==> src/rtl/nn_perceptron_trainer_if.sv <==
// Sample/coefficient bundle of the perceptron trainer.
// The master presents labelled samples; the slave (the trainer) publishes coefficients and results.
interface nn_perceptron_trainer_if #(
  parameter int WIDTH = 16,
  parameter int N_IN  = 2
);
  logic                   sample_valid;
  logic                   sample_ready;
  logic [N_IN*WIDTH-1:0]  sample_x;
  logic                   sample_target;
  logic [WIDTH-1:0]       eta;
  logic [N_IN*WIDTH-1:0]  coeff_out;
  logic [WIDTH-1:0]       bias_out;
  logic                   pred_out;
  logic                   err_out;
  logic                   done_valid;

  modport master (
    output sample_valid, sample_x, sample_target, eta,
    input  sample_ready, coeff_out, bias_out, pred_out, err_out, done_valid
  );

  modport slave (
    input  sample_valid, sample_x, sample_target, eta,
    output sample_ready, coeff_out, bias_out, pred_out, err_out, done_valid
  );
endinterface

==> src/rtl/nn_perceptron_trainer.sv <==
// Serial perceptron trainer for one Q8.8 step neuron: one MAC per cycle, then a perceptron-rule update on error.
// NN_TRAIN_SAT_EN: coefficient/bias updates saturate instead of wrapping (MAC always wraps).
module nn_perceptron_trainer #(
  parameter int WIDTH = 16,
  parameter int FRAC  = 8,
  parameter int N_IN  = 2
)(
  input  logic                   clk,
  input  logic                   rst,
  nn_perceptron_trainer_if.slave s
);
  localparam int IW = $clog2(N_IN + 1);
  localparam int LW = (N_IN > 1) ? $clog2(N_IN) : 1;
  localparam logic [IW-1:0] LAST_IDX = IW'(N_IN - 1);
  localparam logic [IW-1:0] BIAS_IDX = IW'(N_IN);

  typedef enum logic [2:0] {IDLE, MAC, DECIDE, UPDATE, DONE} state_e;

  // Must stay bit-identical to the inference multiplier.
  function automatic logic [WIDTH-1:0] mul(input logic [WIDTH-1:0] a, input logic [WIDTH-1:0] b);
    logic [2*WIDTH-1:0] p;
    p = {{WIDTH{1'b0}}, a} * {{WIDTH{1'b0}}, b};
    return p[FRAC+WIDTH-1:FRAC];
  endfunction

  function automatic logic [WIDTH-1:0] addsub(input logic [WIDTH-1:0] a, input logic [WIDTH-1:0] d,
                                              input logic up);
    logic [WIDTH-1:0] r;
    r = up ? a + d : a - d;
`ifdef NN_TRAIN_SAT_EN
    if ((up ? (a[WIDTH-1] == d[WIDTH-1]) : (a[WIDTH-1] != d[WIDTH-1])) && (r[WIDTH-1] != a[WIDTH-1]))
      r = a[WIDTH-1] ? {1'b1, {(WIDTH-1){1'b0}}} : {1'b0, {(WIDTH-1){1'b1}}};
`endif
    return r;
  endfunction

  state_e                         state_q, state_d;
  logic [N_IN-1:0][WIDTH-1:0]     x_q, coeff, lane_upd;
  logic [WIDTH-1:0]               eta_q, acc, bias;
  logic                           tgt_q, pred_q, err_q, pred;
  logic [IW-1:0]                  idx;
  logic [LW-1:0]                  lidx;

  assign lidx = idx[LW-1:0];
  assign pred = (acc != '0) && !acc[WIDTH-1];

  // Per-lane candidate update; only the lane selected by idx is committed.
  genvar g;
  generate
    for (g = 0; g < N_IN; g++) begin : g_lane
      assign lane_upd[g] = addsub(coeff[g], mul(eta_q, x_q[g]), tgt_q);
    end
  endgenerate

  always_ff @(posedge clk) begin
    if (rst) state_q <= IDLE;
    else     state_q <= state_d;
  end

  always_comb begin
    state_d = state_q;
    case (state_q)
      IDLE:    if (s.sample_valid) state_d = MAC;
      MAC:     if (idx == LAST_IDX) state_d = DECIDE;
      DECIDE:  state_d = (pred != tgt_q) ? UPDATE : DONE;
      UPDATE:  if (idx == BIAS_IDX) state_d = DONE;
      DONE:    state_d = IDLE;
      default: state_d = IDLE;
    endcase
  end

  always_ff @(posedge clk) begin
    if (rst) begin
      x_q    <= '0;
      coeff  <= '0;
      eta_q  <= '0;
      acc    <= '0;
      bias   <= '0;
      tgt_q  <= 1'b0;
      pred_q <= 1'b0;
      err_q  <= 1'b0;
      idx    <= '0;
    end else begin
      case (state_q)
        IDLE: if (s.sample_valid) begin
          x_q   <= s.sample_x;
          tgt_q <= s.sample_target;
          eta_q <= s.eta;
          acc   <= bias;
          idx   <= '0;
        end
        MAC: begin
          acc <= acc + mul(x_q[lidx], coeff[lidx]);
          idx <= idx + 1'b1;
        end
        DECIDE: begin
          pred_q <= pred;
          err_q  <= (pred != tgt_q);
          idx    <= '0;
        end
        UPDATE: begin
          if (idx == BIAS_IDX) bias <= addsub(bias, eta_q, tgt_q);
          else                 coeff[lidx] <= lane_upd[lidx];
          idx <= idx + 1'b1;
        end
        default: ;
      endcase
    end
  end

  assign s.sample_ready = (state_q == IDLE);
  assign s.done_valid   = (state_q == DONE);
  assign s.coeff_out    = coeff;
  assign s.bias_out     = bias;
  assign s.pred_out     = pred_q;
  assign s.err_out      = err_q;
endmodule

==> src/flat_wrapper.sv <==
// flat-port wrapper written by rule: the top's interface ports become plain ports
module nn_perceptron_trainer_flat 
#(
  parameter int WIDTH = 16,
  parameter int FRAC  = 8,
  parameter int N_IN  = 2
)
  (clk, rst, s_sample_valid, s_sample_x, s_sample_target, s_eta, s_sample_ready, s_coeff_out, s_bias_out, s_pred_out, s_err_out, s_done_valid);
  nn_perceptron_trainer_if #(.WIDTH(WIDTH), .N_IN(N_IN)) s_i ();
  input  logic clk;
  input  logic rst;
  input wire logic [$bits(s_i.sample_valid)-1:0] s_sample_valid;
  input wire logic [$bits(s_i.sample_x)-1:0] s_sample_x;
  input wire logic [$bits(s_i.sample_target)-1:0] s_sample_target;
  input wire logic [$bits(s_i.eta)-1:0] s_eta;
  output wire logic [$bits(s_i.sample_ready)-1:0] s_sample_ready;
  output wire logic [$bits(s_i.coeff_out)-1:0] s_coeff_out;
  output wire logic [$bits(s_i.bias_out)-1:0] s_bias_out;
  output wire logic [$bits(s_i.pred_out)-1:0] s_pred_out;
  output wire logic [$bits(s_i.err_out)-1:0] s_err_out;
  output wire logic [$bits(s_i.done_valid)-1:0] s_done_valid;
  assign s_i.sample_valid = s_sample_valid;
  assign s_i.sample_x = s_sample_x;
  assign s_i.sample_target = s_sample_target;
  assign s_i.eta = s_eta;
  assign s_sample_ready = s_i.sample_ready;
  assign s_coeff_out = s_i.coeff_out;
  assign s_bias_out = s_i.bias_out;
  assign s_pred_out = s_i.pred_out;
  assign s_err_out = s_i.err_out;
  assign s_done_valid = s_i.done_valid;
  nn_perceptron_trainer #(.WIDTH(WIDTH), .FRAC(FRAC), .N_IN(N_IN)) u_core (.clk(clk), .rst(rst), .s(s_i));
endmodule
==> config.mk <==
export PLATFORM = asap7
export DESIGN_NAME = nn_perceptron_trainer_flat
export DESIGN_NICKNAME = d
export VERILOG_FILES = /design/src/rtl/nn_perceptron_trainer_if.sv /design/src/rtl/nn_perceptron_trainer.sv /design/src/flat_wrapper.sv
export SDC_FILE = /design/constraint.sdc
export NUM_CORES = 2
export LEC_CHECK = 0
export BUFFER_PORTS_ARGS = -buffer_cell BUFx4_ASAP7_75t_R
export CAP_MARGIN = 20
export CORE_MARGIN = 2
export CORE_UTILIZATION = 35
export CORNER = WC
export DETAILED_ROUTE_END_ITERATION = 7
export PLACE_DENSITY = 0.61
export SLEW_MARGIN = 10
export SYNTH_ARGS = -nofsm -noshare
export SYNTH_HDL_FRONTEND = slang
export SYNTH_SLANG_ARGS = --single-unit
==> constraint.sdc <==
# times in ps, capacitances in fF
create_clock -name clk -period 2940 [get_ports clk]
set_input_delay 294 -clock clk [delete_from_list [all_inputs] [get_ports clk]]
set_output_delay 294 -clock clk [all_outputs]
set_load 10 [all_outputs]
==> metrics <==
clock sinks=120; pre-CTS setup slack=368 ps; First DRT Iteration DRCs=854; worst setup path category=reg2reg; Max-slew headroom=0.134; Routed Antenna Nets=0; Max Root-Sink Buffers=2; Primary FF master, synth=DFFHQNx1; worst hold path type=reg2reg; top-area cell type share of the netlist area=0.239; list of most frequent post-synthesis cells=INVx1 (859), NOR2x1 (636), FAx1 (500), XNOR2x2 (290), BUFx2 (281); Worst-path clk slew=19 ps; Reg-to-Reg End=u_core.acc[15]; DR WL/cell=roughly 2.5 um; CP startpoint=u_core.idx[0]; synthesized netlist cell count=3865; CP arrival=~2700 ps; clk root buf=BUFx8; HPWL after DPL=between 8000 and 9000 um; share of the yosys chip area belonging to registers=0.0818; final setup skew=roughly 18 ps; via density per instance=just over 7; M3 wire len=between 5000 and 6000 um; Hold Crit Depth=1; area of the mapped netlist=between 400 and 500 um2; DRT Pass-1 Iters=4; RSZ-0062 raised after global routing=false; final setup fails=0; die width=39.0 um; synthesized flop and latch total=120; max-slew violations=0; maximum vdd drop=~1.2 mV; measured slew at the worst slew-check pin=277 ps; Reg2Reg Launch Point=u_core.idx[0]; Nets=4326; Async SR Flop Fraction=0; CP max FO=40; via count=29200; pin count of the biggest net entering global routing=86; Pwr Density=2690 nW/um2; GP Congestion=0.606; Synth area leader=FAx1; Post-CTS Setup Inserts=0; gr usage total=0.0815; status=finished, final reports clean; ant diodes=0; critical path endpoint category=register; post-layout min period=2580 ps; CTS Hold Bufs=0; IO Pins=about 100; CP peak stage delay=185 ps; # rows=128; fmax=388 MHz; H-tree level count=4; PortBufs=between 100 and 150; setup TNS=0 ps; TritonCTS clock tree=built; chip height=about 39 um; first-pass GRT wire length=15600 um; Unique masters post-synth=44; setup ws final=360 ps; vias in the first global route=27400; CTS buffer count=17; drt drc=0; final instance count without filler cells=4108; count leader, synth=INVx1; Inst Count DP=4074; cell mode on critical path=MAJx2; final WL=10200 um; Crit path required time=just over 3000 ps; Final Cycle Share=0.878; total of max-cap violations=0; top post-synthesis cells by area=FAx1 (24%), NOR2x1 (13%), XNOR2x2 (11%), INVx1 (8.8%), DFFHQNx1 (8.2%); M2 WL=3650 um; Overflow after GRT=0; Synth Area per Inst=0.111 um2; synth warn=1; R2R Setup Slk=about 360 ps; Total Power=roughly 1200 uW; crit start category=register; post-cts repair resize count=0; die area=1520 um2; syn nets=between 4000 and 5000; final hold vios=0; Area Growth Syn to Fin=2.71%; WL M4=roughly 980 um; worst skew pair latency=~130 ps; FF-to-FF path depth=42; Pleak=5.48 uW; Hold Slack=98.9 ps; Initial Util=0.355; floorplan core area=1210 um2; layout cell share with drive strength beyond 1=0.321; CP max-delay cell=FAx1; Setup crit end=u_core.acc[15]
-- cell type report --
class                   count  area [um2]
fillers                  5842         766
multi-input cells        2593         333
inverters                 860        37.7
flip-flops and latches    120        35.3
repair buffers            182        16.6
well taps                 321        9.36
clock buffers              20        5.83
clock inverters            12        1.30
-- placed cells by master, fill, tap and decap left out, drive strengths merged, types with 106 or more instances in the layout --
cell,netlist,routed
BUF,292,202
OR2,151,151
DFFHQN,120,120
MAJ,117,117
XNOR2,297,297
XOR2,110,110
FA,500,500
NOR2,637,637
INV,860,871
AND2,106,106
-- worst max-delay path, delay by kind of cell (launching register included) --
family                   cells  cell delay [ps]
XOR/XNOR                     9              492
adder cells (fa/ha/maj)     17             1007
flip-flops                   1              169
AND/OR/NAND/NOR              5              249
AO/OA/AOI/OAI                8              409
buffers and inverters        3              205
-- cells by family after synthesis --
group | after synthesis | share of synthesized area
AOI/OAI and AO/OA | 408 | 0.111
buffers and inverters | 1152 | 0.139
adders and majority gates | 617 | 0.274
DFF | 120 | 0.0818
and+or+nand+nor | 1161 | 0.241
xor gates and xnor gates | 407 | 0.153
-- state kept, by name, indices dropped and copies added, names as in the netlist, 2 cells and up --
register,cells
u_core.s.bias_out,16
u_core.idx,2
u_core.acc,16
u_core.eta_q,16
u_core.s.coeff_out,32
u_core.state_q,3
u_core.x_q,32
-- worst min-delay path by stage --
stage                        from            end
floorplan           u_core.acc[4]  u_core.acc[4]
global placement    u_core.acc[4]  u_core.acc[4]
detailed placement  u_core.acc[4]  u_core.acc[4]
CTS                 u_core.acc[4]  u_core.acc[4]
global route        u_core.acc[4]  u_core.acc[4]
finish              u_core.acc[1]  u_core.acc[1]
-- stage by stage --
| step | util | area, um2 |
|---|---|---|
| CTS | 0.364 | 439 |
| detailed placement | 0.358 | 432 |
| floorplan | - | 428 |
| global route | 0.364 | 439 |
| finish | 0.364 | 439 |
| global placement | 0.358 | 432 |
-- routing by layer --
metal,global-route usage,share of wire,up-vias
M1,-,-,10200
M2,0.185,0.36,17200
M3,0.174,0.52,1596
M4,0.0196,0.096,176
M5,0.0149,0.025,0
M6,0,0,0
M7,0,0,-
-- power by group --
part / switching, uW / internal, uW / total (uW)
combinational: 554 / 490 / 1050
sequential: 21.1 / 54.9 / 76.3
clock: 22.1 / 35.1 / 57.3
(Power assumes the default switching activity.)
